**config.mk**
```make
export PLATFORM = ihp-sg13g2
export DESIGN_NAME = wb_interconnect_flat
export DESIGN_NICKNAME = d
export VERILOG_FILES = /design/src/rtl/wb_interconnect_if.sv /design/src/rtl/wb_interconnect.sv /design/src/flat_wrapper.sv
export SDC_FILE = /design/constraint.sdc
export NUM_CORES = 1
export LEC_CHECK = 0
export BUFFER_PORTS_ARGS = -buffer_cell sg13g2_buf_2
export CORE_ASPECT_RATIO = 1.2
export CORE_MARGIN = 20
export CORE_UTILIZATION = 49
export DETAILED_ROUTE_END_ITERATION = 8
export GPL_ROUTABILITY_DRIVEN = 1
export PLACE_DENSITY = 0.87
export SLEW_MARGIN = 15
export SYNTH_ARGS = -nofsm -noshare
export SYNTH_HDL_FRONTEND = slang
export SYNTH_SLANG_ARGS = --single-unit
export TNS_END_PERCENT = 5
```
**constraint.sdc**
```tcl
create_clock -name clk_i -period 1.6 [get_ports clk_i]
set_input_delay 0.32 -clock clk_i [delete_from_list [all_inputs] [get_ports clk_i]]
set_output_delay 0.32 -clock clk_i [all_outputs]
set_load 0.1 [all_outputs]
```
**src/rtl/wb_interconnect_if.sv**
```systemverilog
// Bus bundles for the 1-to-N Wishbone interconnect: one controller-side bundle
// and one broadcast peripheral-side bundle. Modport names are from the interconnect's view.
interface wb_ctrl_if #(
  parameter int AddrW = 8,
  parameter int DataW = 8
);
  logic             wb_we_i;
  logic [AddrW-1:0] wb_adr_i;
  logic [DataW-1:0] wb_dat_i;
  logic             wb_stb_i;
  logic [DataW-1:0] wb_dat_o;
  logic             wb_ack_o;
  logic             wb_err_o;

  modport master (
    output wb_we_i, wb_adr_i, wb_dat_i, wb_stb_i,
    input  wb_dat_o, wb_ack_o, wb_err_o
  );

  modport slave (
    input  wb_we_i, wb_adr_i, wb_dat_i, wb_stb_i,
    output wb_dat_o, wb_ack_o, wb_err_o
  );
endinterface

interface wb_peri_if #(
  parameter int PeriAddrW = 4,
  parameter int DataW     = 8,
  parameter int NPeri     = 4
);
  logic                   peri_we_o;
  logic [PeriAddrW-1:0]   peri_adr_o;
  logic [DataW-1:0]       peri_dat_o;
  logic [NPeri-1:0]       peri_stb_o;
  logic [NPeri*DataW-1:0] peri_dat_i;
  logic [NPeri-1:0]       peri_ack_i;

  modport master (
    output peri_we_o, peri_adr_o, peri_dat_o, peri_stb_o,
    input  peri_dat_i, peri_ack_i
  );

  modport slave (
    input  peri_we_o, peri_adr_o, peri_dat_o, peri_stb_o,
    output peri_dat_i, peri_ack_i
  );
endinterface

```
**src/rtl/wb_interconnect.sv**
```systemverilog
// Registered 1-to-N Wishbone interconnect: upper address bits pick a peripheral,
// with unmapped-address errors, a no-ack timeout and a saturating error counter.
module wb_interconnect #(
  parameter int              AddrW         = 8,
  parameter int              DataW         = 8,
  parameter int              PeriAddrW     = 4,
  parameter int              NPeri         = 4,
  parameter int              TimeoutCycles = 16,
  parameter logic [DataW-1:0] ErrData      = '1
) (
  input  logic       clk_i,
  input  logic       rst_i,
  wb_ctrl_if.slave   ctrl,
  wb_peri_if.master  peri,
  output logic [7:0] err_cnt_o
);

  localparam int                SelW    = AddrW - PeriAddrW;
  localparam int                CntW    = $clog2(TimeoutCycles + 1);
  localparam logic [SelW:0]     NPeriL  = (SelW + 1)'(NPeri);
  localparam logic [CntW-1:0]   TmoLast = CntW'(TimeoutCycles - 1);

  typedef enum logic [1:0] {
    IDLE,
    BUSY,
    RESP
  } state_e;

  state_e               state_q, state_d;
  logic                 we_q, we_d;
  logic [PeriAddrW-1:0] adr_q, adr_d;
  logic [DataW-1:0]     wdat_q, wdat_d;
  logic [SelW-1:0]      sel_q, sel_d;
  logic                 err_q, err_d;
  logic [DataW-1:0]     rdat_q, rdat_d;
  logic [CntW-1:0]      tmo_q, tmo_d;
  logic [7:0]           err_cnt_q, err_cnt_d;

  logic                 ack_sel;
  logic [DataW-1:0]     dat_sel;
  logic [NPeri-1:0]     stb_vec;
  logic [SelW-1:0]      sel_in;

  assign sel_in = ctrl.wb_adr_i[AddrW-1:PeriAddrW];

  // Only the selected peripheral's ack/data are visible; all other acks are ignored.
  always_comb begin
    ack_sel = 1'b0;
    dat_sel = '0;
    stb_vec = '0;
    for (int k = 0; k < NPeri; k++) begin
      if (sel_q == SelW'(k)) begin
        ack_sel    = peri.peri_ack_i[k];
        dat_sel    = peri.peri_dat_i[k*DataW +: DataW];
        stb_vec[k] = (state_q == BUSY);
      end
    end
  end

  always_comb begin
    // NOTE: every next-state value defaults to its register first, so no path leaves a latch.
    state_d   = state_q;
    we_d      = we_q;
    adr_d     = adr_q;
    wdat_d    = wdat_q;
    sel_d     = sel_q;
    err_d     = err_q;
    rdat_d    = rdat_q;
    tmo_d     = tmo_q;
    err_cnt_d = err_cnt_q;

    unique case (state_q)
      IDLE: begin
        if (ctrl.wb_stb_i) begin
          we_d   = ctrl.wb_we_i;
          adr_d  = ctrl.wb_adr_i[PeriAddrW-1:0];
          wdat_d = ctrl.wb_dat_i;
          sel_d  = sel_in;
          tmo_d  = '0;
          if ({1'b0, sel_in} < NPeriL) begin
            state_d = BUSY;
          end else begin
            state_d = RESP;
            err_d   = 1'b1;
            rdat_d  = ErrData;
          end
        end
      end
      BUSY: begin
        // An ack arriving in the last allowed cycle still beats the timeout.
        if (ack_sel) begin
          rdat_d  = dat_sel;
          err_d   = 1'b0;
          state_d = RESP;
        end else if (tmo_q == TmoLast) begin
          rdat_d  = ErrData;
          err_d   = 1'b1;
          state_d = RESP;
        end else begin
          tmo_d = tmo_q + CntW'(1);
        end
      end
      RESP: begin
        state_d = IDLE;
        if (err_q && (err_cnt_q != 8'hFF)) begin
          err_cnt_d = err_cnt_q + 8'd1;
        end
      end
      default: state_d = IDLE;
    endcase
  end

  // NOTE: state uses non-blocking assignments so every register samples pre-edge values.
  always_ff @(posedge clk_i or posedge rst_i) begin
    if (rst_i) begin
      state_q   <= IDLE;
      we_q      <= 1'b0;
      adr_q     <= '0;
      wdat_q    <= '0;
      sel_q     <= '0;
      err_q     <= 1'b0;
      rdat_q    <= '0;
      tmo_q     <= '0;
      err_cnt_q <= '0;
    end else begin
      state_q   <= state_d;
      we_q      <= we_d;
      adr_q     <= adr_d;
      wdat_q    <= wdat_d;
      sel_q     <= sel_d;
      err_q     <= err_d;
      rdat_q    <= rdat_d;
      tmo_q     <= tmo_d;
      err_cnt_q <= err_cnt_d;
    end
  end

  assign ctrl.wb_dat_o   = rdat_q;
  assign ctrl.wb_ack_o   = (state_q == RESP);
  assign ctrl.wb_err_o   = (state_q == RESP) && err_q;
  assign peri.peri_we_o  = we_q;
  assign peri.peri_adr_o = adr_q;
  assign peri.peri_dat_o = wdat_q;
  assign peri.peri_stb_o = stb_vec;
  assign err_cnt_o       = err_cnt_q;

endmodule

```
**src/flat_wrapper.sv**
```systemverilog
// flat-port wrapper written by rule: the top's interface ports become plain ports
module wb_interconnect_flat 
#(
  parameter int              AddrW         = 8,
  parameter int              DataW         = 8,
  parameter int              PeriAddrW     = 4,
  parameter int              NPeri         = 4,
  parameter int              TimeoutCycles = 16,
  parameter logic [DataW-1:0] ErrData      = '1
)
  (clk_i, rst_i, err_cnt_o, ctrl_wb_we_i, ctrl_wb_adr_i, ctrl_wb_dat_i, ctrl_wb_stb_i, ctrl_wb_dat_o, ctrl_wb_ack_o, ctrl_wb_err_o, peri_peri_we_o, peri_peri_adr_o, peri_peri_dat_o, peri_peri_stb_o, peri_peri_dat_i, peri_peri_ack_i);
  wb_ctrl_if #(.AddrW(AddrW), .DataW(DataW)) ctrl_i ();
  wb_peri_if #(.PeriAddrW(PeriAddrW), .DataW(DataW), .NPeri(NPeri)) peri_i ();
  input  logic clk_i;
  input  logic rst_i;
  output logic [7:0] err_cnt_o;
  input wire logic [$bits(ctrl_i.wb_we_i)-1:0] ctrl_wb_we_i;
  input wire logic [$bits(ctrl_i.wb_adr_i)-1:0] ctrl_wb_adr_i;
  input wire logic [$bits(ctrl_i.wb_dat_i)-1:0] ctrl_wb_dat_i;
  input wire logic [$bits(ctrl_i.wb_stb_i)-1:0] ctrl_wb_stb_i;
  output wire logic [$bits(ctrl_i.wb_dat_o)-1:0] ctrl_wb_dat_o;
  output wire logic [$bits(ctrl_i.wb_ack_o)-1:0] ctrl_wb_ack_o;
  output wire logic [$bits(ctrl_i.wb_err_o)-1:0] ctrl_wb_err_o;
  output wire logic [$bits(peri_i.peri_we_o)-1:0] peri_peri_we_o;
  output wire logic [$bits(peri_i.peri_adr_o)-1:0] peri_peri_adr_o;
  output wire logic [$bits(peri_i.peri_dat_o)-1:0] peri_peri_dat_o;
  output wire logic [$bits(peri_i.peri_stb_o)-1:0] peri_peri_stb_o;
  input wire logic [$bits(peri_i.peri_dat_i)-1:0] peri_peri_dat_i;
  input wire logic [$bits(peri_i.peri_ack_i)-1:0] peri_peri_ack_i;
  assign ctrl_i.wb_we_i = ctrl_wb_we_i;
  assign ctrl_i.wb_adr_i = ctrl_wb_adr_i;
  assign ctrl_i.wb_dat_i = ctrl_wb_dat_i;
  assign ctrl_i.wb_stb_i = ctrl_wb_stb_i;
  assign ctrl_wb_dat_o = ctrl_i.wb_dat_o;
  assign ctrl_wb_ack_o = ctrl_i.wb_ack_o;
  assign ctrl_wb_err_o = ctrl_i.wb_err_o;
  assign peri_peri_we_o = peri_i.peri_we_o;
  assign peri_peri_adr_o = peri_i.peri_adr_o;
  assign peri_peri_dat_o = peri_i.peri_dat_o;
  assign peri_peri_stb_o = peri_i.peri_stb_o;
  assign peri_i.peri_dat_i = peri_peri_dat_i;
  assign peri_i.peri_ack_i = peri_peri_ack_i;
  wb_interconnect #(.AddrW(AddrW), .DataW(DataW), .PeriAddrW(PeriAddrW), .NPeri(NPeri), .TimeoutCycles(TimeoutCycles), .ErrData(ErrData)) u_core (.clk_i(clk_i), .rst_i(rst_i), .ctrl(ctrl_i), .peri(peri_i), .err_cnt_o(err_cnt_o));
endmodule
```
# Word-level counts from Yosys, hierarchy flattened
# Index checks and enable logic that the tools add are counted.
# totals
register_bits,41
in_bits,56
output_inout_bits,35
word_cells,65
# op_classes
n_addsub,2
order_cmp,1
n_eq_ne,12
n_mux,31
reduce_logical,10
# op_table
op,n
two-way mux 8 bit,8
case mux 8 bit (2 select lines),1
two-way mux 5 bit,3
two-way mux 1 bit,12
case mux 5 bit (2 select lines),1
adder 8 x 1 -> 8 bit (second input constant),1
== test 4 x 2 -> 1 bit (second input constant),2
two-way mux 2 bit,4
inequality test 2 bit (second input constant),4
inequality test 8 bit (second input constant),1
AND reduction 4 bit,2
AND reduction 2 bit,3
adder 5 x 1 -> 5 bit (second input constant),1
== test 5 x 4 -> 1 bit (second input constant),1
== test 4 x 1 -> 1 bit (second input constant),1
logical NOT 4 bit,1
less-than comparator 4 x 3 -> 1 bit (second input constant),1
case mux 2 bit (2 select lines),1
inequality test 3 x 2 -> 1 bit (second input constant),1
== test 2 x 1 -> 1 bit (second input constant),1
== test 2 bit (second input constant),1
logical AND 1 bit,2
logical NOT 2 bit,1
case mux 1 bit (2 select lines),1
nonzero test 2 bit,1

# Longest topological paths before layout
# Gate-level depths: netlist of run 1.
# depth
depth_word,7
mapped_depth,6
mapped_depth_nobuf,5

# Worst setup path before layout of run 1
# Ideal clock, no wire load.
# synth_timing
path_kind,flip-flop to output port
from,register u_core.state_q[1]
to,output ctrl_wb_err_o
t_arrival_ns,1.539
required_time_ns,1.280
slack_ns,-0.259
path_stages_with_launch,4
n_path_buf,0
path_cell_list,dfrbpq_1 > nor2b_1 > nand2_1 > inv_1
# synth_via
elab_chain_len,2
# synth_lines
item,line,text
"start, declared",wb_interconnect.sv:29,"state_e state_q, state_d;"
"start signal, assigned",wb_interconnect.sv:126,state_q <= state_d;
== test 2 bit,-,
net ctrl_wb_ack_o,flat_wrapper.sv:22,output wire logic [$bits(ctrl_i.wb_ack_o)-1:0] ctrl_wb_ack_o;
logical AND 1 bit,wb_interconnect.sv:140,assign ctrl.wb_err_o = (state_q == RESP) && err_q;
"end, declared",flat_wrapper.sv:23,output wire logic [$bits(ctrl_i.wb_err_o)-1:0] ctrl_wb_err_o;
# The timed path passes the listed nets, and every way through them passes these cells.

# Worst setup path in the final report of run 1
# layout_timing
from,register u_core.state_q[0]
to,output peri_peri_stb_o[0]
# layout_via
elab_chain_len,2
# layout_lines
item,line,text
== test 2 x 1 -> 1 bit,wb_interconnect.sv:55,stb_vec[k] = (state_q == BUSY);
two-way mux 1 bit,wb_interconnect.sv:52,if (sel_q == SelW'(k)) begin
"end, declared",flat_wrapper.sv:27,output wire logic [$bits(peri_i.peri_stb_o)-1:0] peri_peri_stb_o;
# No other way between the ends.

==> impl_metrics.env, run 1 <==
export IMPL_status="finished, final reports clean"
export IMPL_clk_pin_slew_ns=0.05
export IMPL_metal4_length_um=114
export IMPL_period_needed_ns=1.50
export IMPL_synth_top_cell_area_share_pct=54.7
export IMPL_power_leakage_nw=177
export IMPL_place_gp_congestion=0.515
export IMPL_synth_area_leader_cell="dfrbpq_1"
export IMPL_pwr_density_cell_nw_per_um2=1040
export IMPL_critPathCaptureType="output port"
export IMPL_cp_arrival_ns=1.18
export IMPL_report_final_slew_viol_count=0
export IMPL_finalNetCount=341
export IMPL_postCtsSetupBuffers=0
export IMPL_insertion_delay_ns=0.23
export IMPL_reg2reg_from="u_core.sel_q[0]"
export IMPL_io_buffer_count=90
export IMPL_remaining_drc_errors=0
export IMPL_total_power_mw=4.89
export IMPL_setup_violations=0
export IMPL_wirelength_um=7870
export IMPL_grt_pass1_vias=1649
export IMPL_hpwl_um=6610
export IMPL_drv_fanout=0
export IMPL_grt_max_degree=9
export IMPL_syn_nets=232
export IMPL_initial_core_util_pct=51.4
export IMPL_die_h_um=135
export IMPL_critPathKind="reg2out"
export IMPL_syn_cell_area_um2=3670
export IMPL_ys_types=30
export IMPL_tapCellCount=0
export IMPL_cap_violations=0
export IMPL_slowest_stage="dfrbpq_1"
export IMPL_startpoint_type="flop"
export IMPL_max_freq_mhz=666
export IMPL_cts_max_level=3
export IMPL_worstPathRequired_ns=1.28
export IMPL_grt_usage_pct=6.85
export IMPL_path_common_cell="nor3_1"
export IMPL_die_area_um2=16000
export IMPL_viasPerCell=5.56
export IMPL_synth_warnings=1
export IMPL_ys_seq_area_share_pct=54.7
export IMPL_clockBufferDepth=2
export IMPL_max_stage_delay_ns=0.26
export IMPL_highest_layer="Metal4"
export IMPL_first_iter_violations=123
export IMPL_cts_sinks=41
export IMPL_rows=24
export IMPL_rsz0062_at_grt="no"
export IMPL_core_area_um2=7140
export IMPL_cts_tree="done"
export IMPL_vias=1613
export IMPL_min_from="ctrl_wb_adr_i[4]"
export IMPL_synthCells=176
export IMPL_worst_path_max_fanout=6
export IMPL_synth_most_common_cell="dfrbpq_1"
export IMPL_hold_viol=0
export IMPL_antenna_found_initial=0
export IMPL_crit_buf_inv=2
export IMPL_wl_metal2_um=5160
export IMPL_grt_overflow=0
export IMPL_hold_class="in2reg"
export IMPL_relSlewSlack_pct=88.0
export IMPL_syn_to_final_growth_pct=27.9
export IMPL_dr_wl_metal3_um=2590
export IMPL_wl_per_cell_um=27.1
export IMPL_ir_drop_v=0.00901
export IMPL_synthTopCellsByArea="dfrbpq_1, mux2_1, mux4_1"
export IMPL_root_buffer="buf_4"
export IMPL_synth_common_cells="dfrbpq_1, nand2_1, mux2_1, inv_1"
export IMPL_finalSetupTns_ns=0
export IMPL_ys_ff_latch=41
export IMPL_period_share_pct=93.8
export IMPL_avgSynthCellArea_um2=20.9
export IMPL_path_cells="nand2b_1 > nor3_1 > inv_1 > nor3_1 > buf_2"
export IMPL_finClkSkew_ns=0.00592
export IMPL_tightest_slew_ns=0.301
export IMPL_grt_first_pass_wirelength_um=11600
export IMPL_first_pass_iters=4
export IMPL_drive_gt1_share_pct=39.0
export IMPL_num_antenna_cells=0
export IMPL_cts_buffers=9
export IMPL_ios=91
export IMPL_synthFlopType="dfrbpq_1"
export IMPL_die_width_um=119
export IMPL_startpoint="u_core.state_q[0]"
export IMPL_antenna_left=0
export IMPL_critical_path_top_delay_family="simple AND/OR/NAND/NOR gates"
## final cells by class
class	instances	area [um2]
flip-flops and latches	41	2010
clock buffers	9	131
clock inverters	7	38.1
repair buffers	105	943
inverters	15	81.6
multi-input cells	113	1490
fillers	379	2450
## routing by layer
metal   global-route usage [%]  up-vias
Metal1                       -      887
Metal5                       0        -
Metal3                    8.31       20
Metal4                       0        0
Metal2                    20.9      706
## logic make-up after synthesis
logic type                share of synthesized area (%)
AOI/OAI and AO/OA                                  6.66
DFF                                                54.7
and+or+nand+nor                                    14.3
xor gates and xnor gates                           2.37
buffers and inverters                              4.70
muxes                                              17.3
## through the flow
stage                     hold WS, ns  utilization (%)  area [um2]  worst slack (ns)  cells
after floorplan                 0.262                -        3670            -0.173    176
after global placement          0.273             63.3        4520             0.378    274
after detailed placement        0.283             63.3        4520             0.344    274
after CTS                       0.238             65.7        4690            0.0813    290
after global routing            0.244             65.8        4700           0.00952    290
final                           0.249             65.8        4700            0.0989    290
## state kept, by name (all words and copies together) (netlist names)
name / flops
u_core.peri.peri_we_o: 1
u_core.state_q: 2
u_core.err_cnt_o: 8
u_core.peri.peri_dat_o: 8
u_core.ctrl.wb_dat_o: 8
u_core.peri.peri_adr_o: 4
u_core.sel_q: 4
u_core.tmo_q: 5
u_core.err_q: 1
## cells in the final DEF (no fill, tap or decap), drive strengths merged
| cell | n |
|---|---|
| inv | 22 |
| nand4 | 2 |
| a21oi | 6 |
| dfrbpq | 41 |
| and3 | 2 |
| nand3b | 1 |
| mux4 | 8 |
| nor3 | 6 |
| xnor2 | 4 |
| nand2b | 2 |
| nor2 | 7 |
| xor2 | 2 |
| mux2 | 18 |
| a22oi | 9 |
| a21o | 1 |
| nand3 | 9 |
| and2 | 2 |
| or2 | 1 |
| or4 | 1 |
| nor2b | 4 |
| o21ai | 7 |
| nand2 | 19 |
| or3 | 2 |
| buf | 114 |
## final timing paths
| check | end | slack, ns | cells past startpoint |
|---|---|---|---|
| worst max-delay path | peri_peri_stb_o[0] | 0.1 | 5 |
| worst min-delay path | u_core.sel_q[0] | 0.25 | 3 |
| worst max register to register | u_core.tmo_q[1] | 0.41 | 5 |
| worst min register to register | u_core.ctrl.wb_dat_o[7] | 0.29 | 2 |
| max in group asynchronous | u_core.ctrl.wb_dat_o[2] | 0.77 | 4 |
| min in group asynchronous | u_core.peri.peri_dat_o[5] | 0.46 | 2 |
## tightest hold or removal path, cell delays in order
cell	delay (ns)
buf_2	0.06
nand2_1	0.03
o21ai_1	0.04
## timing repair
action | in CTS | in global routing
setup endpoints to repair | 0 | 1
resized for setup | 0 | 1
hold buffers | 0 | 0
## report_power, final
group / internal (mW) / switching, mW / total (mW)
combinational: 0.708 / 1.62 / 2.33
clock: 0.220 / 0.232 / 0.451
sequential: 1.92 / 0.199 / 2.12
total: 2.84 / 2.05 / 4.89
Note: power is estimated with default switching activity, not from simulation.
==> run 2, diff against run 1 <==
- REMOVE_ABC_BUFFERS: not set -> 1
==> run 2 against run 1 <==
Power hardly changed. Highest routed layer unchanged. Critical path depth down 1. Largest cell class unchanged. Clock-buffer cell count did not move. Register-to-register slack worse by 0.13 ns. First-iteration DRC count fell by 16%. Fmax rose by 1.3%. Non-clock buffer count is 2 higher. Flip-flop and latch count stayed put. Hold slack better by 0.0065 ns. Critical path type unchanged. Sequential power about the same.
==> impl_metrics.env, run 2 (synthesized netlist as in run 1, its figures left out) <==
export IMPL_power_leakage_nw=182
export IMPL_report_final_slew_viol_count=0
export IMPL_die_area_um2=16000
export IMPL_p_seq_share_pct=43.4
export IMPL_cts_buffers=9
export IMPL_core_area_um2=7140
export IMPL_cts_max_level=3
export IMPL_vias=1643
export IMPL_viasPerCell=5.63
export IMPL_hold_buffers=0
export IMPL_cap_violations=0
export IMPL_grt_usage_pct=7.22
export IMPL_hold_class="in2reg"
export IMPL_switching_share_pct=41.9
export IMPL_critPathKind="reg2out"
export IMPL_antenna_found_initial=0
export IMPL_wl_per_cell_um=27.3
export IMPL_cts_tree="done"
export IMPL_p_int_mw=2.84
export IMPL_hold_viol=0
export IMPL_first_iter_violations=103
export IMPL_first_pass_iters=4
export IMPL_setup_violations=0
export IMPL_drive_gt1_share_pct=38.0
export IMPL_grt_max_degree=9
export IMPL_ios=91
export IMPL_clockBufferDepth=2
export IMPL_grt_pass1_vias=1788
export IMPL_die_width_um=119
export IMPL_antenna_left=0
export IMPL_total_power_mw=4.89
export IMPL_worstPathRequired_ns=1.28
export IMPL_num_antenna_cells=0
export IMPL_hpwl_um=6640
export IMPL_place_gp_congestion=0.616
export IMPL_final_common_cell="buf_2"
export IMPL_cts_sinks=41
export IMPL_grt_first_pass_wirelength_um=12200
export IMPL_ir_drop_v=0.0127
export IMPL_period_needed_ns=1.48
export IMPL_finalSetupTns_ns=0
export IMPL_power_frac_comb_pct=47.4
export IMPL_rsz0062_at_grt="no"
export IMPL_postCtsSetupBuffers=0
export IMPL_io_buffer_count=90
export IMPL_period_share_pct=92.6
export IMPL_drv_fanout=0
export IMPL_tightest_slew_ns=0.362
export IMPL_worst_path_max_fanout=6
export IMPL_p_clk_share_pct=9.2
export IMPL_cp_arrival_ns=1.16
export IMPL_finalNetCount=343
export IMPL_p_sw_mw=2.05
export IMPL_grt_overflow=0
export IMPL_relSlewSlack_pct=85.6
export IMPL_clk_pin_slew_ns=0.04
export IMPL_pwr_density_cell_nw_per_um2=1040
export IMPL_rows=24
export IMPL_startpoint_type="flop"
export IMPL_root_buffer="buf_4"
export IMPL_remaining_drc_errors=0
export IMPL_max_freq_mhz=675
export IMPL_tapCellCount=0
export IMPL_wirelength_um=7970
export IMPL_critPathCaptureType="output port"
export IMPL_finClkSkew_ns=0.00554
export IMPL_die_h_um=135
export IMPL_syn_to_final_growth_pct=28.7
export IMPL_status="finished, final reports clean"
export IMPL_insertion_delay_ns=0.23
export IMPL_initial_core_util_pct=51.4
export IMPL_nFillCells=356
export IMPL_final_cell_mix="buf_2, dfrbpq_1, inv_1, nand2_1, mux2_1"
run 2: power groups by stage:
| stage | combinational, mW | sequential (mW) | clock (mW) |
|---|---|---|---|
| 3_3_place_gp | 2.30 | 2.13 | 0 |
| 4_1_cts | 2.33 | 2.12 | 0.467 |
| 3_5_place_dp | 2.33 | 2.14 | 0 |
| 5_1_grt | 2.42 | 2.16 | 0.504 |
| 2_1_floorplan | 0.792 | 3.17 | 0 |
| 6_report | 2.32 | 2.12 | 0.452 |
run 2: per-stage QoR:
stage / instance area [um2] / util [%] / hold WS, ns / setup WS [ns] / std cells
2_1_floorplan: 3580 / - / 0.262 / -0.259 / 169
3_3_place_gp: 4540 / 63.5 / 0.280 / 0.264 / 276
3_5_place_dp: 4540 / 63.5 / 0.282 / 0.244 / 276
4_1_cts: 4710 / 65.9 / 0.248 / 0.0358 / 292
5_1_grt: 4720 / 66.2 / 0.238 / 0.0216 / 292
6_report: 4720 / 66.2 / 0.255 / 0.118 / 292
run 2: repair_timing:
action | 4_1_cts | 5_1_grt
endpoints found under the hold margin | 0 | 0
resized for setup | 0 | 3
endpoints found under the setup margin | 0 | 4
run 2: layout make-up:
type	instances	area, um2	area share, %
flip-flops and latches	41	2010	42.5
multi-input cells	113	1500	31.7
repair buffers	107	969	20.5
clock buffers	9	131	2.76
inverters	15	81.6	1.73
clock inverters	7	38.1	0.806
run 2: path summary, 6_finish.rpt:
kind	startpoint	to	cells past startpoint	slack [ns]
min	ctrl_wb_adr_i[4]	u_core.sel_q[0]	3	0.26
min reg2reg	u_core.err_cnt_o[2]	u_core.err_cnt_o[2]	1	0.29
min in group asynchronous	rst_i	u_core.sel_q[0]	2	0.47
max in group asynchronous	rst_i	u_core.err_cnt_o[6]	4	0.74
max reg2reg	u_core.sel_q[0]	u_core.tmo_q[2]	5	0.28
max	u_core.state_q[0]	peri_peri_stb_o[2]	4	0.12
run 2: critical path: stages, from the launching register on:
cell      delay (ns)
dfrbpq_1        0.25
nand2b_1        0.15
nor3_2          0.14
and3_1          0.16
buf_2           0.22
run 2: layer usage:
layer,global-route usage (%),vias up,wire (um)
Metal4,0,0,99
Metal5,0,-,0
Metal3,10.0,31,3220
Metal1,-,885,-
Metal2,20.2,727,4640
==> run 3, diff against run 2 <==
--- a/config.mk
+++ b/config.mk
@@ -10,6 +10,7 @@
 export CORE_MARGIN = 20
-export CORE_UTILIZATION = 49
+export CORE_UTILIZATION = 50
+export CTS_BUF_LIST = sg13g2_buf_4 sg13g2_buf_8
 export DETAILED_ROUTE_END_ITERATION = 8
 export GPL_ROUTABILITY_DRIVEN = 1
-export PLACE_DENSITY = 0.87
+export PLACE_DENSITY = 0.88
 export REMOVE_ABC_BUFFERS = 1
==> constraint.sdc (replaced) <==
create_clock -name clk_i -period 1.4 [get_ports clk_i]
set_input_delay 0.07 -clock clk_i [delete_from_list [all_inputs] [get_ports clk_i]]
set_output_delay 0.07 -clock clk_i [all_outputs]
set_load 0.1 [all_outputs]
==> run 3 against run 2 <==
Clock-buffer cell count unchanged. Routed wire length decreased by 1.1%. Power increased by 14%. Sequential share of layout area unchanged. Clock skew decreased by 0.0039 ns. Sequential power increased by 14%. Register-to-register slack got worse by 0.12 ns. Die area decreased by 1.4%. Critical path depth unchanged. Clock power increased by 13%. Combinational power increased by 16%. Critical endpoint unchanged. Largest cell class unchanged.
==> impl_metrics.env, run 3 (synthesized netlist as in run 1, its figures left out) <==
export IMPL_period_needed_ns=1.30
export IMPL_syn_to_final_growth_pct=28.7
export IMPL_antenna_left=0
export IMPL_hold_viol=0
export IMPL_core_area_um2=7050
export IMPL_slowest_stage="buf_1"
export IMPL_cts_max_level=3
export IMPL_final_cell_mix="buf_2, dfrbpq_1, inv_1, nand2_1, mux2_1"
export IMPL_finalNetCount=344
export IMPL_cts_tree="done"
export IMPL_drive_gt1_share_pct=38.6
export IMPL_cts_buffers=9
export IMPL_grt_first_pass_wirelength_um=11700
export IMPL_hold_path_depth=2
export IMPL_clk_pin_slew_ns=0.04
export IMPL_viasPerCell=5.57
export IMPL_wl_per_cell_um=26.9
export IMPL_final_common_cell="buf_2"
export IMPL_drv_fanout=0
export IMPL_total_power_mw=5.60
export IMPL_rows=24
export IMPL_seqCellArea_um2=2010
export IMPL_grt_usage_pct=6.96
export IMPL_fin_cells=293
export IMPL_max_stage_delay_ns=0.27
export IMPL_grt_pass1_vias=1705
export IMPL_report_final_slew_viol_count=0
export IMPL_p_clk_share_pct=9.1
export IMPL_path_cells="buf_1 > buf_1 > and3_1 > buf_2"
export IMPL_place_inst=276
export IMPL_num_antenna_cells=0
export IMPL_hold_class="in2reg"
export IMPL_grt_overflow=0
export IMPL_finClkSkew_ns=0.00164
export IMPL_final_core_util_pct=67.0
export IMPL_whs_ns=0.0338
export IMPL_ios=91
export IMPL_fin_area_um2=4720
export IMPL_worst_path_max_fanout=8
export IMPL_die_width_um=118
export IMPL_rsz0062_at_grt="no"
export IMPL_worstPathRequired_ns=1.33
export IMPL_ir_drop_v=0.0119
export IMPL_io_buffer_count=90
export IMPL_critPathCaptureType="output port"
export IMPL_critical_path_top_delay_family="buffers and inverters"
export IMPL_nFillCells=334
export IMPL_max_freq_mhz=771
export IMPL_remaining_drc_errors=0
export IMPL_cp_arrival_ns=1.23
export IMPL_status="finished, final reports clean"
export IMPL_insertion_delay_ns=0.22
export IMPL_tightest_slew_ns=0.298
export IMPL_crit_buf_inv=3
export IMPL_power_frac_comb_pct=47.9
export IMPL_critPathKind="reg2out"
export IMPL_postCtsSetupBuffers=0
export IMPL_place_gp_congestion=0.603
export IMPL_first_pass_iters=4
export IMPL_multi_input_comb_area_um2=1500
export IMPL_initial_core_util_pct=52.0
export IMPL_tapCellCount=0
export IMPL_clockBufferDepth=2
export IMPL_die_h_um=134
export IMPL_p_sw_mw=2.34
export IMPL_setup_ws_ns=0.104
export IMPL_placed_area_um2=4530
export IMPL_setup_violations=0
export IMPL_cap_violations=0
export IMPL_cts_sinks=41
export IMPL_hpwl_um=6530
export IMPL_path_common_cell="buf_1"
export IMPL_grt_max_degree=9
export IMPL_root_buffer="buf_4"
export IMPL_pwr_density_cell_nw_per_um2=1180
export IMPL_wirelength_um=7880
export IMPL_relSlewSlack_pct=88.1
export IMPL_p_int_mw=3.25
export IMPL_period_share_pct=92.6
export IMPL_reg2regPathDepth=5
export IMPL_die_area_um2=15800
export IMPL_first_iter_violations=79
export IMPL_crit_cells=4
export IMPL_vias=1633
export IMPL_switching_share_pct=41.9
export IMPL_place_ws_ns=0.183
export IMPL_power_leakage_nw=178
export IMPL_p_seq_share_pct=43.0
export IMPL_finalSetupTns_ns=0
export IMPL_antenna_found_initial=0
export IMPL_startpoint_type="flop"
run 3: changes by cell type in the layout (fill, tap and decap cells not counted), sizes merged:
cell and delta:
dlygate4sd3 +1
run 3: final cells by class:
class	count	share of cell area [%]
multi-input cells	113	31.7
repair buffers	108	20.5
clock inverters	7	0.806
inverters	15	1.73
flip-flops and latches	41	42.5
clock buffers	9	2.76
run 3: what timing repair did:
action                                  4_1_cts  5_1_grt
endpoints found under the setup margin        0        2
hold buffers                                  1        0
endpoints found under the hold margin         1        0
resized for setup                             0        2
run 3: final timing paths:
path	end	slack, ns	start
min in group asynchronous	u_core.peri.peri_dat_o[5]	0.20	rst_i
worst min register to register	u_core.err_q	0.29	u_core.err_q
max in group asynchronous	u_core.ctrl.wb_dat_o[5]	0.79	rst_i
worst max register to register	u_core.tmo_q[2]	0.16	u_core.sel_q[0]
worst min-delay path	u_core.peri.peri_dat_o[2]	0.03	ctrl_wb_dat_i[2]
worst max-delay path	peri_peri_stb_o[2]	0.10	u_core.sel_q[1]
run 3: power by group through the flow:
| stage | clock network, mW | logic [mW] | registers, mW |
|---|---|---|---|
| after detailed placement | 0 | 2.69 | 2.42 |
| after global placement | 0 | 2.66 | 2.41 |
| after CTS | 0.527 | 2.70 | 2.41 |
| final | 0.512 | 2.68 | 2.41 |
| after floorplan | 0 | 0.905 | 3.62 |
| after global routing | 0.575 | 2.80 | 2.44 |
run 3: metal layers:
metal | global-route usage [%] | vias to the layer above | wire length [um]
Metal1 | - | 887 | -
Metal2 | 19.1 | 708 | 4560
Metal3 | 9.97 | 38 | 3180
Metal4 | 0 | 0 | 131
Metal5 | 0 | - | 0
